$ cat config.mk
export PLATFORM = asap7
export DESIGN_NAME = iobuf_arb_flat
export DESIGN_NICKNAME = d
export VERILOG_FILES = /design/src/rtl/iobuf_arb_if.sv /design/src/rtl/iobuf_arb.sv /design/src/flat_wrapper.sv
export SDC_FILE = /design/constraint.sdc
export NUM_CORES = 1
export LEC_CHECK = 0
export ABC_CLOCK_PERIOD_IN_PS = 270
export BUFFER_PORTS_ARGS = -buffer_cell BUFx2_ASAP7_75t_R
export CORE_MARGIN = 1
export CORE_UTILIZATION = 53
export CORNER = BC
export DETAILED_ROUTE_END_ITERATION = 12
export PLACE_DENSITY = 0.91
export SLEW_MARGIN = 15
export SYNTH_ARGS = -nofsm -noshare
export SYNTH_HDL_FRONTEND = slang
export SYNTH_SLANG_ARGS = --single-unit
export TNS_END_PERCENT = 1
$ cat constraint.sdc
# times in ps, capacitances in fF
create_clock -name clk -period 270 [get_ports clk]
set_clock_uncertainty 10 [all_clocks]
set_input_delay 13.5 -clock clk [delete_from_list [all_inputs] [get_ports clk]]
set_output_delay 13.5 -clock clk [all_outputs]
set_load 2 [all_outputs]
$ cat src/rtl/iobuf_arb_if.sv
// Requester/IOBUF bundle for iobuf_arb: three single-beat requesters plus the T/I/O pins of one IOBUF.
// Handshake: a requester holds req[k] (with wr[k] and its wdata slice stable) until it sees done[k]; done[k] is high for exactly one cycle (the XFER cycle) and the requester drops or renews req[k] at the edge that ends it.
interface iobuf_arb_if #(parameter int DW = 8);
  logic [2:0]      req;
  logic [2:0]      wr;
  logic [3*DW-1:0] wdata;
  logic [2:0]      gnt;
  logic [2:0]      done;
  logic [DW-1:0]   rdata;
  logic            rdata_vld;
  logic            busy;
  logic            buf_t;
  logic [DW-1:0]   buf_i;
  logic [DW-1:0]   buf_o;

  modport slave (
    input  req, wr, wdata, buf_o,
    output gnt, done, rdata, rdata_vld, busy, buf_t, buf_i
  );

  modport master (
    output req, wr, wdata, buf_o,
    input  gnt, done, rdata, rdata_vld, busy, buf_t, buf_i
  );
endinterface

$ cat src/rtl/iobuf_arb.sv
// Round-robin arbiter and direction sequencer for one shared IOBUF, with turnaround cycles between owners.
// Optional bus parking while idle is enabled by defining IOBUF_ARB_PARK_EN.
module iobuf_arb #(
  parameter int DW = 8,
  parameter int TA = 2
) (
  input  logic        clk,
  input  logic        rst,
  iobuf_arb_if.slave  bus,
  output logic [1:0]  o_dbg_state
);

`ifdef IOBUF_ARB_PARK_EN
  localparam bit PARK = 1'b1;
`else
  localparam bit PARK = 1'b0;
`endif

  typedef enum logic [1:0] {
    S_IDLE = 2'd0,
    S_PRE  = 2'd1,
    S_XFER = 2'd2,
    S_TURN = 2'd3
  } state_t;

  state_t          r_state, w_next;
  logic [1:0]      r_ptr, r_owner;
  logic            r_wr;
  logic [DW-1:0]   r_data;
  logic [3:0]      r_cnt;
  logic [2:0]      r_gnt;
  logic            r_buf_t;
  logic [DW-1:0]   r_buf_i;
  logic [DW-1:0]   r_rdata;
  logic            r_rdata_vld;

  logic [2:0]      w_rot;
  logic [2:0]      w_sum;
  logic [1:0]      w_sel;
  logic            w_sel_wr;
  logic [DW-1:0]   w_sel_data;
  logic            w_arb;
  logic [1:0]      w_owner;
  logic            w_wr;
  logic [DW-1:0]   w_data;
  logic [2:0]      w_gnt_n;
  logic            w_buf_t_n;
  logic [DW-1:0]   w_buf_i_n;

  // Rotate req so bit 0 is the current highest-priority requester, pick the first set bit.
  always_comb begin
    case (r_ptr)
      2'd1:    w_rot = {bus.req[0], bus.req[2:1]};
      2'd2:    w_rot = {bus.req[1:0], bus.req[2]};
      default: w_rot = bus.req;
    endcase
    if (w_rot[0])      w_sum = {1'b0, r_ptr};
    else if (w_rot[1]) w_sum = {1'b0, r_ptr} + 3'd1;
    else               w_sum = {1'b0, r_ptr} + 3'd2;
    w_sel = (w_sum >= 3'd3) ? 2'(w_sum - 3'd3) : w_sum[1:0];
  end

  always_comb begin
    case (w_sel)
      2'd1:    begin w_sel_wr = bus.wr[1]; w_sel_data = bus.wdata[DW +: DW];   end
      2'd2:    begin w_sel_wr = bus.wr[2]; w_sel_data = bus.wdata[2*DW +: DW]; end
      default: begin w_sel_wr = bus.wr[0]; w_sel_data = bus.wdata[0 +: DW];    end
    endcase
  end

  assign w_arb   = (r_state == S_IDLE) && (|bus.req);
  assign w_owner = (r_state == S_IDLE) ? w_sel      : r_owner;
  assign w_wr    = (r_state == S_IDLE) ? w_sel_wr   : r_wr;
  assign w_data  = (r_state == S_IDLE) ? w_sel_data : r_data;

  // Next-state logic
  always_comb begin
    w_next = r_state;
    case (r_state)
      S_IDLE: if (|bus.req) w_next = (PARK && !w_sel_wr && TA > 0) ? S_PRE : S_XFER;
      S_PRE:  if (r_cnt == 4'd0) w_next = S_XFER;
      S_XFER: begin
        if (r_wr) w_next = (!PARK && TA > 0) ? S_TURN : S_IDLE;
        else      w_next = (PARK && TA > 0)  ? S_TURN : S_IDLE;
      end
      S_TURN: if (r_cnt == 4'd0) w_next = S_IDLE;
      default: w_next = S_IDLE;
    endcase
  end

  // Output logic: values the registered outputs take in the next cycle.
  always_comb begin
    w_gnt_n   = 3'b000;
    w_buf_t_n = 1'b1;
    w_buf_i_n = r_buf_i;
    if (w_next == S_XFER) w_gnt_n = 3'(3'b001 << w_owner);
    if (w_next == S_XFER && w_wr) begin
      w_buf_t_n = 1'b0;
      w_buf_i_n = w_data;
    end else if (PARK && w_next == S_IDLE) begin
      w_buf_t_n = 1'b0;
      w_buf_i_n = '0;
    end
  end

  // State register and registered outputs
  always_ff @(posedge clk) begin
    if (rst) begin
      r_state     <= S_IDLE;
      r_ptr       <= 2'd0;
      r_owner     <= 2'd0;
      r_wr        <= 1'b0;
      r_data      <= '0;
      r_cnt       <= 4'd0;
      r_gnt       <= 3'b000;
      r_buf_t     <= 1'b1;
      r_buf_i     <= '0;
      r_rdata     <= '0;
      r_rdata_vld <= 1'b0;
    end else begin
      r_state <= w_next;
      if (w_arb) begin
        r_owner <= w_sel;
        r_wr    <= w_sel_wr;
        r_data  <= w_sel_data;
        r_ptr   <= (w_sel == 2'd2) ? 2'd0 : w_sel + 2'd1;
      end
      if (w_next != r_state && (w_next == S_PRE || w_next == S_TURN))
        r_cnt <= 4'(TA - 1);
      else if (r_cnt != 4'd0)
        r_cnt <= r_cnt - 4'd1;
      r_gnt   <= w_gnt_n;
      r_buf_t <= w_buf_t_n;
      r_buf_i <= w_buf_i_n;
      r_rdata_vld <= (r_state == S_XFER) && !r_wr;
      if (r_state == S_XFER && !r_wr) r_rdata <= bus.buf_o;
    end
  end

  assign bus.gnt       = r_gnt;
  assign bus.done      = r_gnt;
  assign bus.rdata     = r_rdata;
  assign bus.rdata_vld = r_rdata_vld;
  assign bus.busy      = (r_state != S_IDLE);
  assign bus.buf_t     = r_buf_t;
  assign bus.buf_i     = r_buf_i;
  assign o_dbg_state   = r_state;

endmodule
$ cat src/flat_wrapper.sv
// flat-port wrapper written by rule: the top's interface ports become plain ports
module iobuf_arb_flat 
#(
  parameter int DW = 8,
  parameter int TA = 2
)
  (clk, rst, o_dbg_state, bus_req, bus_wr, bus_wdata, bus_buf_o, bus_gnt, bus_done, bus_rdata, bus_rdata_vld, bus_busy, bus_buf_t, bus_buf_i);
  iobuf_arb_if #(.DW(DW)) bus_i ();
  input  logic clk;
  input  logic rst;
  output logic [1:0] o_dbg_state;
  input wire logic [$bits(bus_i.req)-1:0] bus_req;
  input wire logic [$bits(bus_i.wr)-1:0] bus_wr;
  input wire logic [$bits(bus_i.wdata)-1:0] bus_wdata;
  input wire logic [$bits(bus_i.buf_o)-1:0] bus_buf_o;
  output wire logic [$bits(bus_i.gnt)-1:0] bus_gnt;
  output wire logic [$bits(bus_i.done)-1:0] bus_done;
  output wire logic [$bits(bus_i.rdata)-1:0] bus_rdata;
  output wire logic [$bits(bus_i.rdata_vld)-1:0] bus_rdata_vld;
  output wire logic [$bits(bus_i.busy)-1:0] bus_busy;
  output wire logic [$bits(bus_i.buf_t)-1:0] bus_buf_t;
  output wire logic [$bits(bus_i.buf_i)-1:0] bus_buf_i;
  assign bus_i.req = bus_req;
  assign bus_i.wr = bus_wr;
  assign bus_i.wdata = bus_wdata;
  assign bus_i.buf_o = bus_buf_o;
  assign bus_gnt = bus_i.gnt;
  assign bus_done = bus_i.done;
  assign bus_rdata = bus_i.rdata;
  assign bus_rdata_vld = bus_i.rdata_vld;
  assign bus_busy = bus_i.busy;
  assign bus_buf_t = bus_i.buf_t;
  assign bus_buf_i = bus_i.buf_i;
  iobuf_arb #(.DW(DW), .TA(TA)) u_core (.clk(clk), .rst(rst), .bus(bus_i), .o_dbg_state(o_dbg_state));
endmodule
==> impl_metrics.ini, run 1 <==
[setup_path]
crit_chain = INVx2 -> AND3x1 -> OR3x1 -> BUFx3 -> AOI22x1 -> BUFx2 -> AO221x1 -> BUFx2 -> OAI21x1
critPathLaunch = u_core.r_owner[0]
cp_common_cell = BUFx2
slowest_delay_ps = 63
crit_path_end_kind = flip-flop
slowest_stage = DFFHQNx1
arrival_ps = 278
cp-start-kind = flip-flop
crit_family = buffers and inverters
r2r_start = u_core.r_owner[0]
critical_path_class = flip-flop to flip-flop
timing.critical_path.buf_inv = 4
cp_max_fo = 10
reg2reg_slack_ps = 11
cp.required_ps = 289

[sta]
post-route-min-period_ps = 259
grt_setup_unrepaired = no
setup_viol = 0
finalHoldViolations = 1
worst_pin_slew_ps = 126
min_period_over_period_pct = 96.1
max_clock_freq_mhz = 3860
slew_headroom_pct = 60.6
holdWs_ps = -0.512
setup_tns_ps = 0
slew_violations = 0

[yosys]
ys_ff_latch = 39
ys.flop_type = DFFHQNx1
synthTopCellsByCount = 39 x DFFHQNx1, 33 x INVx1, 20 x NAND2x1
synthesis.nets = 278
yosysWarnings = 1
synth.largest_area_cell = DFFHQNx1
ys_seq_area_share_pct = 37.0
synth_top_area_share_pct = 37.0
avgSynthCellArea_sq_um = 0.129
syn_inst = 238
async_flop_share_pct = 0
syn_area_sq_um = 30.7
synthTopCellsByArea = DFFHQNx1 37%, OA211x2 6.8%, NAND2x1 5.7%, INVx1 4.7%, AND3x1 3.7%
synth.distinct_cells = 31
synth.most_common_cell = DFFHQNx1

[cts]
clkTransAtPathRegs_ps = 27
cts_buffers = 5
insertion_delay_ps = 40
cts_num_sinks = 39
cts_setup_buffers = 0
clockRootBuffer = BUFx2
cts-htree-levels = 2
cts_hold_buf = 42
ctsLongestPathBuffers = 2
cts.repair.resized = 0
cts_tree = done

[floorplanning]
die_w_um = 9.62
initial_core_util_pct = 55.8
die_y_um = 9.62
core_sq_um = 55.1
dieArea_sq_um = 92.5
io_pins = 67
rows = 27

[detailed_routing]
vias = 2581
avgViaCountPerCell = 6.52
drtIter0Drc = 53
drt-pass1-iter-count = 4
drc_errors = 0
wl_um = 690
routedWlPerCell_um = 1.74
final_antenna_net_count = 0

[pwr]
power_mw = 0.781
power.density_mw_per_mm2 = 19600
peakVddDrop_mv = 3.78
p_leak_nw = 23.2

[global_route]
grt_max_degree = 28
grtUsageTotal_pct = 9.53
grt_pass1_wl_um = 1100
overflow = 0
grt_pass1_vias = 2533

[finish]
layout.nets = 381
n_antenna_cell = 0
area_growth_pct = 29.3
nFillCells = 258
seq_area_sq_um = 11.4
layout-drive-gt1-share_pct = 49.1
multiInputGateArea_sq_um = 16.2

[min_path]
min_from = rst
hold_class = input pin to flip-flop

[status]
status = finished with violations
violations = negative hold slack

[placed_design]
gp_congestion = 0.548
dp_hpwl_um = 482
numPortBuffers = 66

[job]
max_cap_violations = 0
## flip-flops by register name, summed over array words and instances (netlist names)
name,count
u_core.r_data,8
u_core.r_wr,1
u_core.r_owner,2
u_core.bus.buf_t,1
u_core.r_cnt,4
u_core.bus.rdata,8
u_core.o_dbg_state,2
u_core.bus.done,3
u_core.r_ptr,1
u_core.bus.rdata_vld,1
u_core.bus.buf_i,8
## through the flow
stage	setup WS [ps]	cell area, sq um	hold WS (ps)	cells	utilization [%]
after floorplan	59.2	30.7	14.6	238	-
after CTS	17.7	39.7	0.625	396	72.1
after global placement	39.1	36.1	25.9	346	65.5
final	10.7	39.7	-0.512	396	72.1
after detailed placement	34.9	36.1	26.0	346	65.5
after global routing	5.00	39.7	2.02	396	72.1
## layout by cell type (no fill, tap or decap), drive strengths merged
cell	count
AND2	9
AND3	13
AND4	3
AO21	11
AO22	2
AO221	6
AO31	1
AOI21	9
AOI211	6
AOI22	6
BUF	120
DFFHQN	39
INV	37
NAND2	20
NOR2	10
OA21	3
OA211	18
OA22	1
OA221	2
OA31	2
OAI21	8
OR2	2
OR3	6
OR4	7
XNOR2	1
## logic make-up after synthesis
family                 synth area share, %
AO/OA/AOI/OAI                         31.7
XOR/XNOR                             0.522
buffers and inverters                 10.2
flip-flops                            37.0
AND/OR/NAND/NOR                       20.6
## area by class of cell
type | count | share of cell area, %
multi-input combinational | 146 | 40.9
sequential | 39 | 28.6
tap | 54 | 3.96
inverter | 35 | 3.96
timing repair buffer | 114 | 21.1
clock buffer | 6 | 1.10
clock inverter | 2 | 0.367
## per-layer routing
metal	track usage (%)	wire length, um	vias up	part of all wire, %
M7	0	0	-	0
M6	0	0	0	0
M5	5.05	49	0	7.1
M4	3.06	62	58	9.0
M3	19.4	344	155	50
M2	19.0	232	1336	34
M1	-	-	1032	-
## final timing paths
kind | to | cells after the start
worst max-delay path | u_core.bus.buf_i[5] | 9
worst min-delay path | u_core.r_data[5] | 3
worst max register to register | u_core.bus.buf_i[5] | 9
worst min register to register | u_core.r_data[7] | 1
## tightest hold or removal path, stage by stage
cell and delay, ps:
BUFx2 11, BUFx3 26, AOI211x1 12
## power by group
group          switching (mW)  internal (mW)  total, mW
Combinational           0.177          0.174      0.351
Sequential             0.0335          0.287      0.321
Clock                  0.0755         0.0340      0.109
Total                   0.286          0.495      0.781
Power figures use the tool's default switching activity.
==> run 2: changes to the inputs <==
Settings changed: REMOVE_ABC_BUFFERS set to 1.
==> run 2 against run 1 <==
The run now ends clean. Global-route usage is 0.14 points lower. Die area stayed put. Non-clock buffer count stayed put. Largest cell class unchanged.
==> impl_metrics.ini, run 2 (synthesis gave the netlist of run 1 again) <==
[sta]
finalHoldViolations = 0
setup_viol = 0
min_period_over_period_pct = 96.2
post-route-min-period_ps = 260
grt_setup_unrepaired = no
worst_pin_slew_ps = 126
setup_slack_ps = 10.4
max_clock_freq_mhz = 3850
slew_headroom_pct = 60.6
setup_tns_ps = 0
slew_violations = 0

[placed_design]
place_ws_ps = 33.7
dp_hpwl_um = 457
gp_congestion = 0.521
numPortBuffers = 66

[detailed_routing]
drtIter0Drc = 47
avgViaCountPerCell = 6.48
final_antenna_net_count = 0
drt-pass1-iter-count = 4
m4_length_um = 77
wl_um = 674
drc_errors = 0
route.m3.wl_um = 337
routedWlPerCell_um = 1.70
vias = 2567
wl_m2_um = 221

[floorplanning]
rows = 27
core_sq_um = 55.1
die_y_um = 9.62
io_pins = 67
initial_core_util_pct = 55.8
dieArea_sq_um = 92.5
die_w_um = 9.62

[setup_path]
reg2reg_slack_ps = 10
crit_path_end = u_core.bus.buf_i[5]
crit_path_end_kind = flip-flop
arrival_ps = 279
cp-start-kind = flip-flop
reg2reg_depth = 9
critPathLaunch = u_core.r_owner[0]
r2r_start = u_core.r_owner[0]
cp_max_fo = 10
cp.required_ps = 290
r2r-end = u_core.bus.buf_i[5]
critical_path_class = flip-flop to flip-flop

[global_route]
overflow = 0
grt_max_degree = 28
grt_pass1_wl_um = 1100
grt_pass1_vias = 2584
grtUsageTotal_pct = 9.39

[cts]
clockRootBuffer = BUFx2
cts.repair.resized = 0
ctsLongestPathBuffers = 2
cts_buffers = 5
insertion_delay_ps = 39
cts-htree-levels = 2
cts_tree = done
clkTransAtPathRegs_ps = 26
cts_setup_buffers = 0
cts_num_sinks = 39

[job]
max_cap_violations = 0

[finish]
area_growth_pct = 29.3
final_core_util_pct = 72.1
layout.nets = 381
n_antenna_cell = 0
nFillCells = 277
layout-drive-gt1-share_pct = 49.1
layout_commonest_cell = BUFx2
most-common-layout-cells = 114 x BUFx2, 39 x DFFHQNx1, 33 x INVx1

[min_path]
hold_class = input pin to flip-flop
min_from = rst

[status]
status = finished clean

[pwr]
peakVddDrop_mv = 4.88
p_leak_nw = 23.1
power.density_mw_per_mm2 = 19600
-- run 2: layout make-up --
class	instances	area (sq um)	area share, %
multi-input combinational	146	16.2	40.9
timing repair buffer	114	8.40	21.1
inverter	35	1.57	3.96
clock inverter	2	0.146	0.367
tap	54	1.57	3.96
sequential	39	11.4	28.6
clock buffer	6	0.437	1.10
-- run 2: critical path: stages, from the launching register on --
cell,delay (ps)
DFFHQNx1,63
INVx2,18
AND3x1,28
OR3x1,37
BUFx3,25
AOI22x1,9
BUFx2,16
AO221x1,20
BUFx2,15
OAI21x1,8
-- run 2: worst min path at each step --
stage / depth (start not counted) / slack, ps / to
floorplan: 1 / -2 / u_core.o_dbg_state[0]
global placement: 2 / 26 / u_core.bus.rdata[4]
detailed placement: 2 / 26 / u_core.bus.rdata[6]
CTS: 3 / 1 / u_core.r_data[2]
global route: 3 / 2 / u_core.r_data[6]
finish: 3 / 4 / u_core.o_dbg_state[0]
-- run 2: stage by stage --
stage,cells,area (sq um),total power [mW],hold slack (ps)
final,396,39.7,0.779,3.60
after global placement,346,36.1,0.648,25.9
after CTS,396,39.7,0.778,1.24
after detailed placement,346,36.1,0.651,26.1
after floorplan,220,29.2,0.574,-1.77
after global routing,396,39.7,0.802,2.26
-- run 2: repair_timing --
item	4_1_cts	5_1_grt
hold endpoints to repair	22	0
endpoints found under the setup margin	0	0
hold buffers	42	0
-- run 2: where the power goes --
group	internal (mW)	total [mW]	leakage [nW]	switching [mW]
Sequential	0.287	0.320	6.29	0.0332
Clock	0.0340	0.109	0.359	0.0748
Combinational	0.174	0.350	16.5	0.176
-- run 2: metal layers --
layer	GRT usage, %	up-vias	share of wire [%]
M7	0	-	0
M5	4.00	2	5.6
M1	-	1032	-
M6	0	0	0
M2	19.1	1297	33
M3	19.6	185	50
M4	2.87	51	11
==> run 3: changes to the inputs <==
Settings changed: BUFFER_PORTS_ARGS -buffer_cell BUFx2_ASAP7_75t_R to unset, CORE_UTILIZATION 53 to 56, DONT_BUFFER_PORTS set to 1, PLACE_DENSITY 0.91 to 0.84.
==> run 3 against run 2 <==
Combinational power increased by 1%. Critical path depth increased by 1. Design area decreased by 4.2%. Worst setup slack got worse by 2.2 ps. Clock power increased by 47%. Largest cell class unchanged. Critical endpoint is now u_core.r_data[4]. Via count decreased by 1.7%.
==> impl_metrics.ini, run 3 (synthesis gave the netlist of run 1 again) <==
[placed_design]
numPortBuffers = 0
gp_congestion = 0.514
dpl.cell_count = 280
dp_hpwl_um = 416
dpl_cell_area_sq_um = 31.3
place_ws_ps = 44.5

[detailed_routing]
routedWlPerCell_um = 1.88
avgViaCountPerCell = 6.86
drc_errors = 0
drt-pass1-iter-count = 3
wl_um = 690
vias = 2523
drtIter0Drc = 58
final_antenna_net_count = 0

[sta]
setup_tns_ps = 0
setup_viol = 0
slew_violations = 0
post-route-min-period_ps = 262
setup_slack_ps = 8.20
worst_pin_slew_ps = 129
finalHoldViolations = 0
max_clock_freq_mhz = 3820
min_period_over_period_pct = 97.0
slew_headroom_pct = 59.6
grt_setup_unrepaired = no

[global_route]
grt_max_degree = 28
grt_pass1_vias = 2380
grtUsageTotal_pct = 9.76
grt_pass1_wl_um = 1090
overflow = 0

[finish]
layout_commonest_cell = BUFx2
final_core_util_pct = 71.1
finalInstanceArea_sq_um = 38.1
n_antenna_cell = 0
layout-drive-gt1-share_pct = 44.6
most-common-layout-cells = 85 x BUFx2, 39 x DFFHQNx1, 33 x INVx1
area_growth_pct = 23.8
layout.nets = 353
stdcell_count = 368

[pwr]
power.clock.fraction_pct = 19.2
p_seq_share_pct = 38.5
sw_frac_of_total_pct = 34.9
share_comb_of_total_power_pct = 42.4
p_sw_mw = 0.292
p_int_mw = 0.544
peakVddDrop_mv = 4.76
p_leak_nw = 22.1
power.density_mw_per_mm2 = 22000

[cts]
cts_buffers = 5
clockRootBuffer = BUFx2
ctsLongestPathBuffers = 2
cts_num_sinks = 39
cts-htree-levels = 2
cts_tree = done
clkTransAtPathRegs_ps = 30
insertion_delay_ps = 40

[floorplanning]
die_y_um = 9.41
die_w_um = 9.41
io_pins = 67
rows = 27
core_sq_um = 53.5
initial_core_util_pct = 57.4
dieArea_sq_um = 88.5

[setup_path]
critical_path_class = flip-flop to flip-flop
arrival_ps = 293
cp.required_ps = 301
crit_path_end_kind = flip-flop
cp_max_fo = 10
cp-start-kind = flip-flop
reg2reg_depth = 10

[min_path]
hold_class = input pin to flip-flop
hold_depth = 5

[status]
status = finished clean

[job]
max_cap_violations = 0
[run 3: cell count changes in the layout (fill, tap and decap cells not counted)]
cell,before,now
BUFx24,0,1
BUFx2,114,85
[run 3: final timing paths]
check / from / end / slack, ps
max reg2reg: u_core.r_owner[0] / u_core.r_data[4] / 8
max: u_core.r_owner[0] / u_core.r_data[4] / 8
min reg2reg: u_core.bus.buf_i[3] / u_core.bus.buf_i[3] / 34
min: bus_wdata[11] / u_core.bus.buf_i[3] / 1
[run 3: metrics by stage]
| step | power (mW) | hold WS, ps |
|---|---|---|
| after floorplan | 0.574 | -1.77 |
| after global placement | 0.605 | 1.59 |
| after detailed placement | 0.607 | 1.82 |
| after CTS | 0.828 | 0.815 |
| after global routing | 0.858 | 0.710 |
| final | 0.836 | 0.993 |
[run 3: power groups by stage]
stage | Combinational [mW] | Sequential [mW] | Clock [mW]
after CTS | 0.349 | 0.320 | 0.160
after floorplan | 0.249 | 0.326 | 0
final | 0.354 | 0.322 | 0.160
after detailed placement | 0.278 | 0.329 | 0
after global routing | 0.368 | 0.324 | 0.166
after global placement | 0.276 | 0.329 | 0
[run 3: worst max-delay path, cell delays in order (launching register included)]
cell and delay (ps):
DFFHQNx1 63, AND2x2 26, OA211x2 24, OR3x1 28
BUFx3 25, AOI22x1 12, BUFx2 15, AND3x1 18
BUFx2 14, AOI211x1 7, BUFx2 18
[run 3: layout make-up]
cell class              instances  area (sq um)
inverters                      35          1.57
multi-input cells             146          16.2
well taps                      54          1.57
flip-flops and latches         39          11.4
fillers                       254          15.5
clock buffers                   6         0.802
repair buffers                 86          6.36
clock inverters                 2         0.146
[run 3: what timing repair did]
| item | in CTS | in global routing |
|---|---|---|
| gates resized for setup | 0 | 0 |
| hold buffers | 80 | 0 |
| setup buffers | 0 | 0 |
| endpoints found under the hold margin | 30 | 0 |
[run 3: metal layers]
layer / wire [um] / global-route usage [%] / vias up
M1: - / - / 976
M2: 230 / 20.1 / 1273
M3: 322 / 18.8 / 217
M4: 85 / 3.63 / 57
M5: 52 / 5.31 / 0
M6: 0 / 0 / 0
M7: 0 / 0 / -
